**config.mk**
```make
export PLATFORM = ihp-sg13g2
export DESIGN_NAME = symbol_timing_ctrl
export DESIGN_NICKNAME = d
export VERILOG_FILES = /design/src/rtl/symbol_timing_ctrl.sv
export SDC_FILE = /design/constraint.sdc
export NUM_CORES = 1
export LEC_CHECK = 0
export ABC_AREA = 1
export BUFFER_PORTS_ARGS = -buffer_cell sg13g2_buf_2
export CAP_MARGIN = 20
export CORE_MARGIN = 17
export CORE_UTILIZATION = 60
export CTS_CLUSTER_SIZE = 7
export DETAILED_ROUTE_END_ITERATION = 7
export PLACE_DENSITY = 0.82
export SYNTH_ARGS = -nofsm -noshare
export SYNTH_HDL_FRONTEND = slang
export SYNTH_SLANG_ARGS = --single-unit
```
**constraint.sdc**
```tcl
create_clock -name clk -period 8.95 [get_ports clk]
set_clock_uncertainty 0.05 [all_clocks]
set_input_delay 0.895 -clock clk [delete_from_list [all_inputs] [get_ports clk]]
set_output_delay 0.895 -clock clk [all_outputs]
set_load 0.05 [all_outputs]
```
**src/rtl/symbol_timing_ctrl.sv**
```systemverilog
// symbol_timing_ctrl: closes the symbol-timing loop around a Gardner TED.
// Generates the per-symbol strobe, averages the returned errors over a window
// and slips the strobe phase by +/-1 sample when the window sum crosses THRESH.
// An ACQ/TRACK state machine selects the window length and reports lock.
// Optional build macro: SYMTIM_STATS_EN enables the saturating adjust counters.
module symbol_timing_ctrl #(
  parameter int OSF        = 20,
  parameter int WERR       = 18,
  parameter int ACC_W      = 24,
  parameter int AVG_LOG2   = 3,
  parameter int THRESH     = 1024,
  parameter int LOCK_CNT   = 16,
  parameter int UNLOCK_CNT = 4
) (
  input  logic                   clk,
  input  logic                   reset_n,
  input  logic                   en_i,
  input  logic signed [WERR-1:0] e_in_i,
  input  logic                   e_valid_i,
  output logic                   sym_valid_o,
  output logic                   locked_o,
  output logic [1:0]             adj_o,
  output logic [15:0]            adv_cnt_o,
  output logic [15:0]            ret_cnt_o
);

  localparam int CW   = $clog2(OSF);
  localparam int WINW = (AVG_LOG2 > 0) ? AVG_LOG2 : 1;
  localparam int LCW  = $clog2(LOCK_CNT + 1);
  localparam int UCW  = $clog2(UNLOCK_CNT + 1);

  localparam logic [CW-1:0]   CNT_LAST = CW'(OSF - 1);
  localparam logic [WINW-1:0] WIN_LAST = WINW'((1 << AVG_LOG2) - 1);
  localparam logic [LCW-1:0]  LOCK_LAST   = LCW'(LOCK_CNT - 1);
  localparam logic [UCW-1:0]  UNLOCK_LAST = UCW'(UNLOCK_CNT - 1);

  localparam logic signed [ACC_W:0]   SMAX = {2'b00, {(ACC_W-1){1'b1}}};
  localparam logic signed [ACC_W:0]   SMIN = -SMAX;
  localparam logic signed [ACC_W-1:0] TH_P = ACC_W'(THRESH);
  localparam logic signed [ACC_W-1:0] TH_N = -TH_P;

  localparam logic [1:0] ADJ_NONE = 2'b00;
  localparam logic [1:0] ADJ_ADV  = 2'b01;
  localparam logic [1:0] ADJ_RET  = 2'b10;

  typedef enum logic [1:0] {IDLE = 2'd0, ACQ = 2'd1, TRACK = 2'd2} state_t;

  state_t                  state_q, state_d;
  logic [CW-1:0]           cnt_q, cnt_d;
  logic [WINW-1:0]         win_q, win_d;
  logic [1:0]              pend_q, pend_d;
  logic [LCW-1:0]          lcnt_q, lcnt_d;
  logic [UCW-1:0]          ucnt_q, ucnt_d;
  logic signed [ACC_W-1:0] acc_q, acc_d;
  logic signed [ACC_W-1:0] sum;
  logic [1:0]              dec;
  logic                    apply;
  logic                    close;
  logic                    sym_q, sym_d;
  logic                    locked_q, locked_d;
  logic [1:0]              adj_q, adj_d;

  // Accumulator add with symmetric saturation at +/-(2^(ACC_W-1)-1)
  function automatic logic signed [ACC_W-1:0] sat_add(input logic signed [ACC_W-1:0] a,
                                                      input logic signed [WERR-1:0]  e);
    logic signed [ACC_W:0] s;
    s = {a[ACC_W-1], a} + {{(ACC_W+1-WERR){e[WERR-1]}}, e};
    if (s > SMAX) s = SMAX;
    else if (s < SMIN) s = SMIN;
    return s[ACC_W-1:0];
  endfunction

  // Positive error means the strobe is early: retard; negative: advance
  function automatic logic [1:0] decide(input logic signed [ACC_W-1:0] s);
    if (s > TH_P) return ADJ_RET;
    else if (s < TH_N) return ADJ_ADV;
    else return ADJ_NONE;
  endfunction

  // Next-state: phase counter, window accumulation, decisions and lock FSM
  always_comb begin
    state_d = state_q;
    cnt_d   = cnt_q;
    win_d   = win_q;
    pend_d  = pend_q;
    lcnt_d  = lcnt_q;
    ucnt_d  = ucnt_q;
    acc_d   = acc_q;
    sum     = sat_add(acc_q, e_in_i);
    dec     = ADJ_NONE;
    apply   = 1'b0;
    close   = 1'b0;
    if (!en_i || state_q == IDLE) begin
      state_d = en_i ? ACQ : IDLE;
      cnt_d   = '0;
      win_d   = '0;
      pend_d  = ADJ_NONE;
      lcnt_d  = '0;
      ucnt_d  = '0;
      acc_d   = '0;
    end else begin
      apply = (cnt_q == '0) && (pend_q != ADJ_NONE);
      if (apply && pend_q == ADJ_RET)      cnt_d = '0;
      else if (apply && pend_q == ADJ_ADV) cnt_d = CW'(2);
      else if (cnt_q == CNT_LAST)          cnt_d = '0;
      else                                 cnt_d = cnt_q + CW'(1);
      if (apply) pend_d = ADJ_NONE;
      if (e_valid_i) begin
        close = (state_q == ACQ) || (win_q == WIN_LAST);
        if (close) begin
          dec   = decide(sum);
          acc_d = '0;
          win_d = '0;
          if (dec != ADJ_NONE) pend_d = dec;
          if (state_q == ACQ) begin
            ucnt_d = '0;
            if (dec != ADJ_NONE) lcnt_d = '0;
            else if (lcnt_q == LOCK_LAST) begin
              state_d = TRACK;
              lcnt_d  = '0;
            end else lcnt_d = lcnt_q + LCW'(1);
          end else begin
            lcnt_d = '0;
            if (dec == ADJ_NONE) ucnt_d = '0;
            else if (ucnt_q == UNLOCK_LAST) begin
              state_d = ACQ;
              ucnt_d  = '0;
            end else ucnt_d = ucnt_q + UCW'(1);
          end
        end else begin
          acc_d = sum;
          win_d = win_q + WINW'(1);
        end
      end
    end
    sym_d    = (state_d != IDLE) && (cnt_d == CNT_LAST);
    locked_d = (state_d == TRACK);
    adj_d    = ((state_d != IDLE) && (cnt_d == '0)) ? pend_d : ADJ_NONE;
  end

  // Control state and flop-driven outputs
  always_ff @(posedge clk) begin
    if (!reset_n) begin
      state_q  <= IDLE;
      cnt_q    <= '0;
      win_q    <= '0;
      pend_q   <= ADJ_NONE;
      lcnt_q   <= '0;
      ucnt_q   <= '0;
      sym_q    <= 1'b0;
      locked_q <= 1'b0;
      adj_q    <= ADJ_NONE;
    end else begin
      state_q  <= state_d;
      cnt_q    <= cnt_d;
      win_q    <= win_d;
      pend_q   <= pend_d;
      lcnt_q   <= lcnt_d;
      ucnt_q   <= ucnt_d;
      sym_q    <= sym_d;
      locked_q <= locked_d;
      adj_q    <= adj_d;
    end
  end

  // Error accumulator; held at zero by IDLE, so it needs no reset of its own
  always_ff @(posedge clk) begin
    acc_q <= acc_d;
  end

  assign sym_valid_o = sym_q;
  assign locked_o    = locked_q;
  assign adj_o       = adj_q;

`ifdef SYMTIM_STATS_EN
  logic [15:0] adv_q, ret_q;

  // Saturating counts of applied adjustments; only reset clears them
  always_ff @(posedge clk) begin
    if (!reset_n) begin
      adv_q <= '0;
      ret_q <= '0;
    end else if (apply) begin
      if (pend_q == ADJ_ADV && adv_q != 16'hFFFF) adv_q <= adv_q + 16'd1;
      if (pend_q == ADJ_RET && ret_q != 16'hFFFF) ret_q <= ret_q + 16'd1;
    end
  end

  assign adv_cnt_o = adv_q;
  assign ret_cnt_o = ret_q;
`else
  assign adv_cnt_o = '0;
  assign ret_cnt_o = '0;
`endif

endmodule

```
# Yosys cells after proc, flatten, opt, wreduce, memory -nomap -nowiden
# Index checks and enable logic that the tools add are counted.
# totals
romBits,0
in_bits,22
elab_cells,80
mem_bits_rw,0
latchBits,0
mem_count,0
reg_bits,48
out_inout_bits,36
# classes
order_cmp,4
mux,33
add_sub_neg,5
reduce_logical,18
multipliers,0
n_div,0
bitwise,1
n_eq_ne,9
n_shift,0
# ops
operator,count
$mux 24,3
$mux 5,7
$mux 2,17
$add 24x18->25,1
$gt 25x24->1 const B,1
$lt 25x24->1 const B,1
$gt 24x12->1 const B,1
$lt 24x11->1 const B,1
$mux 3,4
$add 5x1->5 const B,2
$eq 5x5->1 const B,2
$logic_not 5->1,2
$add 3x1->3 const B,2
$reduce_bool 2->1,3
$eq 5x4->1 const B,1
$logic_and 1x1->1,5
$eq 2x1->1 const B,2
$eq 2x2->1 const B,2
$logic_not 2->1,2
$reduce_and 2->1,2
$eq 3x2->1 const B,1
$eq 3x3->1 const B,1
$logic_or 1x1->1,2
$mux 1,2
other kinds (3),3

# Depth between registers and ports, before layout
# Gate-level depths: netlist (run 1).
# logic_depth
depth_word,19
ltp_mapped,45
depth_no_buf,44

# Worst setup path after synthesis (run 1)
# OpenSTA, ideal clock, no wires.
# synth_path
kind,in2reg
from,in e_in_i[0]
to,"reg locked_q, in the netlist locked_o"
stages,39
n_path_buf,1
arrival_time_ns,3.435
required_time_ns,8.780
path_slack_ns,5.344
path_cell_list,nand2_2 -> o21ai_1 -> nand2_2 -> nand2_2 -> nand2_2 -> nand2_2 -> nand2_2 -> nand2_2 -> nand2_2 -> nand3_1 -> nand3_1 -> nand2_2 -> nand3_1 -> nand2_2 -> nand3_1 -> nand2_1 -> nand3_1 -> nand2_2 -> [3 not listed] -> xor2_1 -> nand2_2 -> nand2_2 -> buf_8 -> nand2_1 -> nand2_2 -> nand2_2 -> nor2_2 -> nand2_2 -> nor2_2 -> nor2b_2 -> inv_2 -> nand2_2 -> nor2_2 -> nand2_2 -> nand2_2 -> nand2_2 -> nor2_2
# synth_via
elab_chain_cells,17
elab_cells_between_ends,21
classes_between,add/sub: 1; order compare: 4; eq/ne: 1; mux: 13; reduce/logical: 2
# synth_rtl
element,line,source
start: declaration,18,"input logic signed [WERR-1:0] e_in_i,"
$add 24x18->25 *,67,"s = {a[ACC_W-1], a} + {{(ACC_W+1-WERR){e[WERR-1]}}, e};"
$lt 25x24->1,69,else if (s < SMIN) s = SMIN;
$mux 24,69,
$mux 24 *,68,if (s > SMAX) s = SMAX;
$lt 24x11->1,76,else if (s < TH_N) return ADJ_ADV;
$mux 1,76,
$mux 2 *,75,if (s > TH_P) return ADJ_RET;
$mux 2 *,110,if (close) begin
$mux 2 *,108,if (e_valid_i) begin
$mux 2 *,93,if (!en_i || state_q == IDLE) begin
$logic_not 2->1 or $reduce_bool 2->1 (tied branches),"124, 117",
$mux 2 (on tied branches),"124, 117",
$mux 2 *,115,if (state_q == ACQ) begin
$mux 2 *,110,
$mux 2 *,108,
$mux 2 *,93,
$eq 2x2->1 *,137,locked_d = (state_d == TRACK);
end signal: assignment,161,locked_q <= locked_d;
end: declaration,60,"logic locked_q, locked_d;"
# Every way passes the cells marked *; elsewhere a longest branch is shown, timed or not. The select of a mux whose other input is x is not followed.
# A chain may end at the register's enable or synchronous reset.

# Worst setup path in the final report (run 1)
# Ends and elaborated chain as after synthesis.

==> metrics.md, run 1 <==
| Metric | Value |
|---|---|
| Post-synthesis sequential area ratio | 34.1% |
| Wire per inst | 18.3 um |
| Vias in the first global route | 3,599 |
| CTS tree | built |
| Area Growth Syn to Fin | 10.3% |
| Pwr/cell area | 58.7 nW/um2 |
| RSZ-0062 raised after global routing | false |
| Most common flop cell mapped by yosys | dfrbpq_1 |
| Outcome | finished, final reports clean |
| Flops & latches, synth | 48 |
| CP max stage delay | 0.20 ns |
| Max cap viols | 0 |
| Worst Hold Endpoint | ucnt_q[2]$_SDFFE_PP0P_ |
| Ports | 58 |
| CTS Hold Bufs | 0 |
| Die ar. | 19,900 um2 |
| Metal2 global-route usage | 21.8% |
| Clock-pin transition on the worst setup and hold timing paths | 0.05 ns |
| Setup CP Type | input pin to register |
| Initial antenna violation count | 0 |
| Crit-path max FO | 7 |
| Chip Height | 141 um |
| Std cell rows | 27 |
| Max clock buf depth | 2 |
| Minimum clock period | 4.00 ns |
| Post-synth top area cell | dfrbpq_1 |
| FF-to-FF End | locked_o$_SDFF_PN0_ |
| Gpl congestion | 0.507 |
| Most used cell, CP | nand2_2 |
| Max Transition Viols Final | 0 |
| Mapped Avg Cell Area | 12.1 um2 |
| HP Class | register to register |
| Core Region | 10,900 um2 |
| H-tree Lvls | 3 |
| Number of diodes | 0 |
| Setup TNS | 0 ns |
| Post-synth top area share | 34.1% |
| Startpoint types | input pin |
| Commonest cells in the netlist | nand2_1, nor2_1, inv_1, dfrbpq_1, a21oi_1 |
| GR Util Metal4 | 0.0700% |
| R2R Path Start | acc_q[0]$_SDFFE_PP0P_ |
| First-pass GRT wire length | 20,200 um |
| Achievable frequency | 0.250 GHz |
| Reg2Reg Depth | 39 |
| DPL Wire Length | 10,200 um |
| Clk root buf | buf_4 |
| Critical Path AT | 4.05 ns |
| Hold_sp | ucnt_q[2]$_SDFFE_PP0P_ |
| Most common cell in the netlist | nand2_1 |
| Setup violations, final | 0 |
| Mapped Area | 6900 um2 |
| Largest net degree at the start of global routing | 9 |
| IO Port Bufs | 25 |
| WHS Path Cells | 2 |
| Worst reg2reg setup slack | 5.44 ns |
| Fin crit share | 44.7% |
| CTS buffer count | 9 |
| Post-CTS Resized | 0 |
| Leak Pwr | 232 nW |
| Initial DRC Count | 234 |
| Die width | 141 um |
| Top cells by area, synth | dfrbpq_1, nand2_1, nand2_2, nor2_1, a21oi_1 |
| # Taps | 0 |
| Final Hold Vio Count | 0 |
| Via count | 3,570 |
| # clock sinks | 48 |
| Max-fanout violation count | 0 |
| Residual DRC | 0 |
| Worst-Skew Late Latency | 0.23 ns |
| Metal3 Use GR | 13.2% |
| Grt peak-use layer | Metal2 |
| Worst vdd ir | 0.00120 V |
| Synth warnings | 1 |
| Postcts setup bufs | 0 |
| Post-route antenna net violation count | 0 |
| Relative slew slack | 88.3% |
| Routed WL | 12,000 um |
| Vias/cell | 5.42 |
| NumNets Final | 683 |
| Initial Utilization | 63.4% |
| Final Hold Slack | 0.234 ns |
| Total congestion overflow | 0 |
| CP required | 9.00 ns |
| Slowest CP cell | o21ai_1 |
| Cells after Synth | 572 |
| Worst slew pin tran | 0.294 ns |
| Pre-antenna DRT Iters | 4 |
| Post-synth cell types | 32 |
| Layout cell share with drive strength beyond 1 | 14.4% |
| Crit path capture type | register |
| GRT Total Usage | 8.52% |
## cells by family after synthesis
| logic type | share of synthesized area, % |
|---|---|
| other cells | 0.210 |
| xor+xnor | 6.95 |
| flops | 34.1 |
| compound gates | 11.9 |
| simple gates | 37.2 |
| buf+inv | 9.66 |
## layout make-up
| class | instances | area, um2 |
|---|---|---|
| clock buffer | 9 | 131 |
| tie | 80 | 581 |
| sequential | 48 | 2350 |
| inverter | 55 | 305 |
| fill | 573 | 3270 |
| timing repair buffer | 45 | 372 |
| multi-input combinational | 422 | 3860 |
## worst max-delay path by stage
stage,from,to,slack [ns],cells after the start
floorplan,e_in_i[0],locked_o$_SDFF_PN0_,5.34,39
global placement,e_in_i[0],locked_o$_SDFF_PN0_,4.92,44
detailed placement,e_in_i[0],locked_o$_SDFF_PN0_,4.77,44
CTS,e_in_i[0],locked_o$_SDFF_PN0_,4.99,40
global route,e_in_i[0],locked_o$_SDFF_PN0_,4.63,38
finish,e_in_i[0],locked_o$_SDFF_PN0_,4.95,40
## through the flow
step / power [mW] / cell area (um2) / worst slack (ns) / instances / util [%]
after CTS: 0.449 / 7600 / 4.99 / 659 / 69.9
final: 0.447 / 7600 / 4.95 / 659 / 69.9
after detailed placement: 0.366 / 7470 / 4.77 / 650 / 68.7
after global placement: 0.364 / 7470 / 4.92 / 650 / 68.7
after floorplan: 0.356 / 7460 / 5.34 / 650 / -
after global routing: 0.465 / 7600 / 4.63 / 659 / 69.9
## power breakdown
group          switching [mW]  internal [mW]
combinational          0.0499         0.0206
clock                  0.0460         0.0370
sequential            0.00121          0.292
## critical path, delay by kind of cell
| family | cells | cell delay (ns) |
|---|---|---|
| compound gates | 2 | 0.33 |
| buf+inv | 3 | 0.27 |
| simple gates | 34 | 2.40 |
| xor+xnor | 1 | 0.17 |
## registers in the layout (all words and copies together) (netlist names)
name         cells
pend_q           2
locked_o         1
ucnt_q           3
sym_valid_o      1
adj_o            2
state_q          2
cnt_q            5
acc_q           24
win_q            3
lcnt_q           5
## cells in the final DEF (no fill, tap or decap)
master and instances:
xor2_1 23, nand2b_1 14, nand2_1 121, a21oi_2 3, nor2_1 59, a22oi_1 11, nor2b_2 2, buf_1 20
nor3_2 1, a21o_1 2, nor4_1 6, nand2b_2 1, o21ai_1 22, a221oi_1 1, nand2_2 44, buf_4 9
nor3_1 5, tielo 32, dfrbpq_1 48, tiehi 48, nand3_1 20, and2_1 2, inv_1 52, nand3b_1 1
or2_1 6, buf_2 25, inv_2 3, nand4_1 4, nor2b_1 11, a21oi_1 46, nor2_2 7, xnor2_1 10
## per-layer routing
layer / share of wire [%] / wire (um)
Metal2: 53 / 6390
Metal3: 42 / 5100
Metal4: 4.3 / 520
Metal5: 0.20 / 24
Note: power is estimated with default switching activity, not from simulation.
==> inputs of run 2 (changes only) <==
CORE_UTILIZATION = 54   (was 60)
PLACE_DENSITY = 0.78   (was 0.82)
clock period = 3.67 ns   (was 8.95 ns; I/O delays follow)
==> metrics.md, run 2 (same netlist as run 1, synthesis figures left out) <==
| Metric | Value |
|---|---|
| Outcome | finished, final reports clean |
| Via count | 3,730 |
| Die ar. | 21,600 um2 |
| Max-fanout violation count | 0 |
| CTS tree | built |
| Post-route antenna net violation count | 0 |
| Setup violations, final | 0 |
| Initial DRC Count | 262 |
| Setup TNS | 0 ns |
| WHS Path Cells | 2 |
| R2R Path Start | acc_q[0]$_SDFFE_PP0P_ |
| Worst reg2reg setup slack | 0.12 ns |
| Gate power share | 16.5% |
| Final Hold Vio Count | 0 |
| Metal3 WL | 5010 um |
| Relative slew slack | 84.6% |
| Design internal power | 0.858 mW |
| Vias/cell | 5.41 |
| Power Total | 1.10 mW |
| Power share of the clock group | 18.6% |
| Pwr/cell area | 139 nW/um2 |
| Achievable frequency | 0.282 GHz |
| RSZ-0062 raised after global routing | true |
| # Taps | 0 |
| Fin crit share | 96.7% |
| Layout cell share with drive strength beyond 1 | 15.9% |
| HP Class | register to register |
| Max cap viols | 0 |
| Worst slew pin tran | 0.386 ns |
| Placed inst area | 7480 um2 |
| Initial Utilization | 56.0% |
| Clk root buf | buf_4 |
| Total congestion overflow | 0 |
| Clock-pin transition on the worst setup and hold timing paths | 0.04 ns |
| Worst vdd ir | 0.00228 V |
| Core Region | 12,300 um2 |
| Max Transition Viols Final | 0 |
| FF-to-FF End | lcnt_q[1]$_SDFFE_PP0P_ |
| DPL Wire Length | 9950 um |
| Std cell rows | 29 |
| Ports | 58 |
| Area Growth Syn to Fin | 14.8% |
| Worst Hold Endpoint | ucnt_q[2]$_SDFFE_PP0P_ |
| GRT Total Usage | 7.85% |
| Fill cells | 683 |
| Minimum clock period | 3.55 ns |
| NumNets Final | 714 |
| Setup slack after placement | -0.0148 ns |
| CP required | 3.71 ns |
| Sw power | 0.242 mW |
| Slowest CP cell | nor4_1 |
| Biggest register | acc_q |
| # clock sinks | 48 |
| Startpoint types | input pin |
| Critical Path AT | 3.59 ns |
| Most used cell, CP | buf_1 |
| Routed WL | 12,800 um |
| Max clock buf depth | 2 |
| Hold_sp | ucnt_q[2]$_SDFFE_PP0P_ |
| Chip Height | 147 um |
| Vias in the first global route | 3,505 |
| Worst-Skew Late Latency | 0.24 ns |
| Metal4 wire len | 565 um |
| Initial antenna violation count | 0 |
| Die width | 147 um |
| Crit-path max FO | 8 |
| CTS buffer count | 9 |
| CP max stage delay | 0.16 ns |
| First-pass GRT wire length | 20,100 um |
| Number of diodes | 0 |
| Max FFs per register | 24 |
| Pre-antenna DRT Iters | 5 |
| Crit path capture type | register |
| Residual DRC | 0 |
| Setup CP Type | input pin to register |
| Sw Share | 22.0% |
| Final worst slack | 0.120 ns |
| Gpl congestion | 0.481 |
| Largest registers | acc_q (24), cnt_q (5), lcnt_q (5) |
| Flop pwr share | 65.0% |
| IO Port Bufs | 25 |
| Post-layout instance area | 7920 um2 |
| H-tree Lvls | 3 |
| Wire per inst | 18.5 um |
| Leak Pwr | 304 nW |
| Commonest non-fill, non-tap cells in the layout | nand2_1, nor2_1, inv_1 |
| Largest net degree at the start of global routing | 9 |
| Commonest non-fill, non-tap cell in the layout | nand2_1 |
| WL Metal2 | 7180 um |
| Reg2Reg Depth | 40 |
==> run 2: worst max-delay path by stage <==
stage	from	to	slack [ns]	depth (start not counted)
after CTS	acc_q[0]$_SDFFE_PP0P_	locked_o$_SDFF_PN0_	0.17	41
after global routing	acc_q[0]$_SDFFE_PP0P_	lcnt_q[1]$_SDFFE_PP0P_	-0.16	40
after detailed placement	e_in_i[0]	locked_o$_SDFF_PN0_	-0.01	42
after global placement	e_in_i[0]	locked_o$_SDFF_PN0_	0.12	38
after floorplan	e_in_i[0]	locked_o$_SDFF_PN0_	0.59	39
final	e_in_i[0]	lcnt_q[1]$_SDFFE_PP0P_	0.12	41
==> run 2: area by class of cell <==
cell class                      count  area (um2)  share of cell area (%)
Multi-Input combinational cell    422        3920                    49.5
Sequential cell                    48        2360                    29.7
Timing Repair Buffer               76         630                    7.95
Tie cell                           80         581                    7.33
Inverter                           55         305                    3.85
Clock buffer                        9         131                    1.65
==> run 2: power by group through the flow <==
stage	Sequential [mW]	Combinational, mW	Clock [mW]
6_report	0.715	0.181	0.204
3_5_place_dp	0.724	0.167	0
2_1_floorplan	0.724	0.143	0
4_1_cts	0.714	0.168	0.213
5_1_grt	0.714	0.199	0.234
3_3_place_gp	0.724	0.164	0
==> run 2: timing repair <==
| action | 4_1_cts | 5_1_grt |
|---|---|---|
| hold buffers | 0 | 0 |
| setup buffers | 0 | 31 |
| resized for setup | 0 | 16 |
| setup endpoints to repair | 0 | 15 |
==> run 2: critical path, delay by kind of cell <==
kind,cells,cell delay [ns]
xor+xnor,1,0.14
simple gates,26,2.10
buf+inv,14,0.99
==> run 2: per-stage QoR <==
step           cells  utilization, %  hold WS, ns
2_1_floorplan    650               -        0.199
3_3_place_gp     650            60.7        0.213
3_5_place_dp     650            60.7        0.218
4_1_cts          659            61.8        0.234
5_1_grt          690            64.3        0.247
6_report         690            64.3        0.228
==> run 2: routing by layer <==
| layer | share of wire, % | vias up | track usage (%) |
|---|---|---|---|
| Metal4 | 4.4 | 0 | 0 |
| Metal2 | 56 | 1621 | 21.1 |
| Metal1 | - | 1976 | - |
| Metal5 | 0 | - | 0 |
| Metal3 | 39 | 133 | 11.5 |
==> inputs of run 3 (changes only) <==
CORE_UTILIZATION = 59   (was 54)
PLACE_DENSITY = 0.81   (was 0.78)
clock period = 3.5 ns   (was 3.67 ns; I/O delays follow)
==> metrics.md, run 3 (same netlist as run 1, synthesis figures left out) <==
| Metric | Value |
|---|---|
| Chip Height | 142 um |
| Wire per inst | 17.9 um |
| Leak Pwr | 247 nW |
| Std cell rows | 28 |
| Routed WL | 12,300 um |
| WHS Path Cells | 2 |
| Design internal power | 0.903 mW |
| Commonest non-fill, non-tap cells in the layout | nand2_1, nand2_2, nor2_1 |
| First-pass GRT wire length | 19,600 um |
| Crit path capture type | register |
| Power share of the clock group | 18.5% |
| Core Region | 11,400 um2 |
| Initial Utilization | 60.6% |
| Power Total | 1.16 mW |
| FF-to-FF End | locked_o$_SDFF_PN0_ |
| Commonest non-fill, non-tap cell in the layout | nand2_1 |
| HP Class | register to register |
| Biggest register | acc_q |
| Max-fanout violation count | 0 |
| # clock sinks | 48 |
| Final Hold Vio Count | 0 |
| Worst Hold Endpoint | ucnt_q[2]$_SDFFE_PP0P_ |
| # Taps | 0 |
| Largest registers | acc_q (24), cnt_q (5), lcnt_q (5) |
| Number of diodes | 0 |
| Max Transition Viols Final | 0 |
| Worst reg2reg setup slack | 0.11 ns |
| Setup violations, final | 0 |
| Gpl congestion | 0.492 |
| Placed Cells | 654 |
| Die ar. | 20,200 um2 |
| Worst vdd ir | 0.00226 V |
| Relative slew slack | 86.8% |
| Sw Share | 22.0% |
| R2R Path Start | acc_q[0]$_SDFFE_PP0P_ |
| Clock-pin transition on the worst setup and hold timing paths | 0.05 ns |
| Pre-antenna DRT Iters | 4 |
| Gate power share | 16.8% |
| CP max stage delay | 0.21 ns |
| Clk root buf | buf_4 |
| Post-layout instance area | 7930 um2 |
| GRT Total Usage | 8.23% |
| CTS Hold Bufs | 0 |
| Startpoint types | register |
| Vias/cell | 5.30 |
| Fin cells | 691 |
| Setup CP Type | register to register |
| Minimum clock period | 3.39 ns |
| Via count | 3,661 |
| Sw power | 0.255 mW |
| Slowest CP cell | dfrbpq_2 |
| Hold_sp | ucnt_q[2]$_SDFFE_PP0P_ |
| Initial antenna violation count | 0 |
| Initial DRC Count | 152 |
| Critical Path AT | 3.45 ns |
| Achievable frequency | 0.295 GHz |
| Die width | 142 um |
| Residual DRC | 0 |
| Total congestion overflow | 0 |
| IO Port Bufs | 25 |
| Worst-Skew Late Latency | 0.23 ns |
| Pwr/cell area | 146 nW/um2 |
| Flop pwr share | 64.7% |
| NumNets Final | 715 |
| Worst slew pin tran | 0.330 ns |
| Most used cell, CP | nand2_2 |
| Fill cells | 598 |
| Outcome | finished, final reports clean |
| DPL Wire Length | 9800 um |
| Post-route antenna net violation count | 0 |
| Largest net degree at the start of global routing | 9 |
| CP bufs+invs | 3 |
| Placed inst area | 7520 um2 |
| Vias in the first global route | 3,502 |
| H-tree Lvls | 3 |
| CP required | 3.56 ns |
| Crit path max-delay family | simple AND/OR/NAND/NOR gates |
| Ports | 58 |
| Max clock buf depth | 2 |
| Crit-path max FO | 7 |
| CTS tree | built |
| Layout cell share with drive strength beyond 1 | 16.9% |
| CTS buffer count | 9 |
| Max FFs per register | 24 |
| Final core occ | 69.7% |
| Final Hold Slack | 0.221 ns |
| Fin crit share | 96.7% |
| Reg2Reg Depth | 44 |
| Area Growth Syn to Fin | 15.0% |
| Max cap viols | 0 |
-- run 3: changes by cell type in the layout (fill, tap and decap cells not counted), moves of 2 or more --
cell and delta:
nand2_1 -3, nand2_2 +3, nor2_1 -3, nor2_2 +3
buf_2 +2, nor4_1 +2, nor4_2 -2
-- run 3: final cells by class --
| class | instances | area (um2) | area share [%] |
|---|---|---|---|
| Inverter | 55 | 305 | 3.84 |
| Multi-Input combinational cell | 422 | 3920 | 49.4 |
| Sequential cell | 48 | 2360 | 29.7 |
| Tie cell | 80 | 581 | 7.32 |
| Timing Repair Buffer | 77 | 640 | 8.07 |
| Clock buffer | 9 | 131 | 1.65 |
-- run 3: power by group through the flow --
| stage | Sequential [mW] | Combinational (mW) | Clock, mW |
|---|---|---|---|
| finish | 0.750 | 0.195 | 0.214 |
| floorplan | 0.759 | 0.150 | 0 |
| detailed placement | 0.760 | 0.177 | 0 |
| global placement | 0.759 | 0.174 | 0 |
| CTS | 0.749 | 0.178 | 0.224 |
| global route | 0.748 | 0.213 | 0.246 |
-- run 3: worst register-to-register path, delay by kind of cell (launching register included) --
family	cells	stage delay, ns
AND/OR/NAND/NOR	39	2.56
buffers and inverters	3	0.25
AO/OA/AOI/OAI	2	0.19
flip-flops	1	0.21
-- run 3: what timing repair did --
action                     4_1_cts  5_1_grt
setup endpoints to repair        0       15
gates resized for setup          0       21
setup buffers                    0       29
-- run 3: metrics by stage --
step           setup TNS [ns]  setup WS (ns)
2_1_floorplan               0          0.439
3_3_place_gp          -0.0191        -0.0191
3_5_place_dp           -0.476        -0.0874
4_1_cts                     0         0.0769
5_1_grt                 -1.26         -0.151
6_report                    0          0.114
-- run 3: layer usage --
layer	wire, um	global-route usage, %
Metal2	7070	21.9
Metal3	4860	12.0
Metal4	383	0.162
Metal5	31	0
-- run 3: worst max-delay path by stage --
stage	startpoint	to	slack, ns	depth (start not counted)
finish	acc_q[0]$_SDFFE_PP0P_	locked_o$_SDFF_PN0_	0.11	44
global route	acc_q[0]$_SDFFE_PP0P_	locked_o$_SDFF_PN0_	-0.15	44
global placement	e_in_i[0]	locked_o$_SDFF_PN0_	-0.02	40
CTS	acc_q[0]$_SDFFE_PP0P_	locked_o$_SDFF_PN0_	0.08	39
detailed placement	e_in_i[0]	locked_o$_SDFF_PN0_	-0.09	40
floorplan	e_in_i[0]	locked_o$_SDFF_PN0_	0.44	39
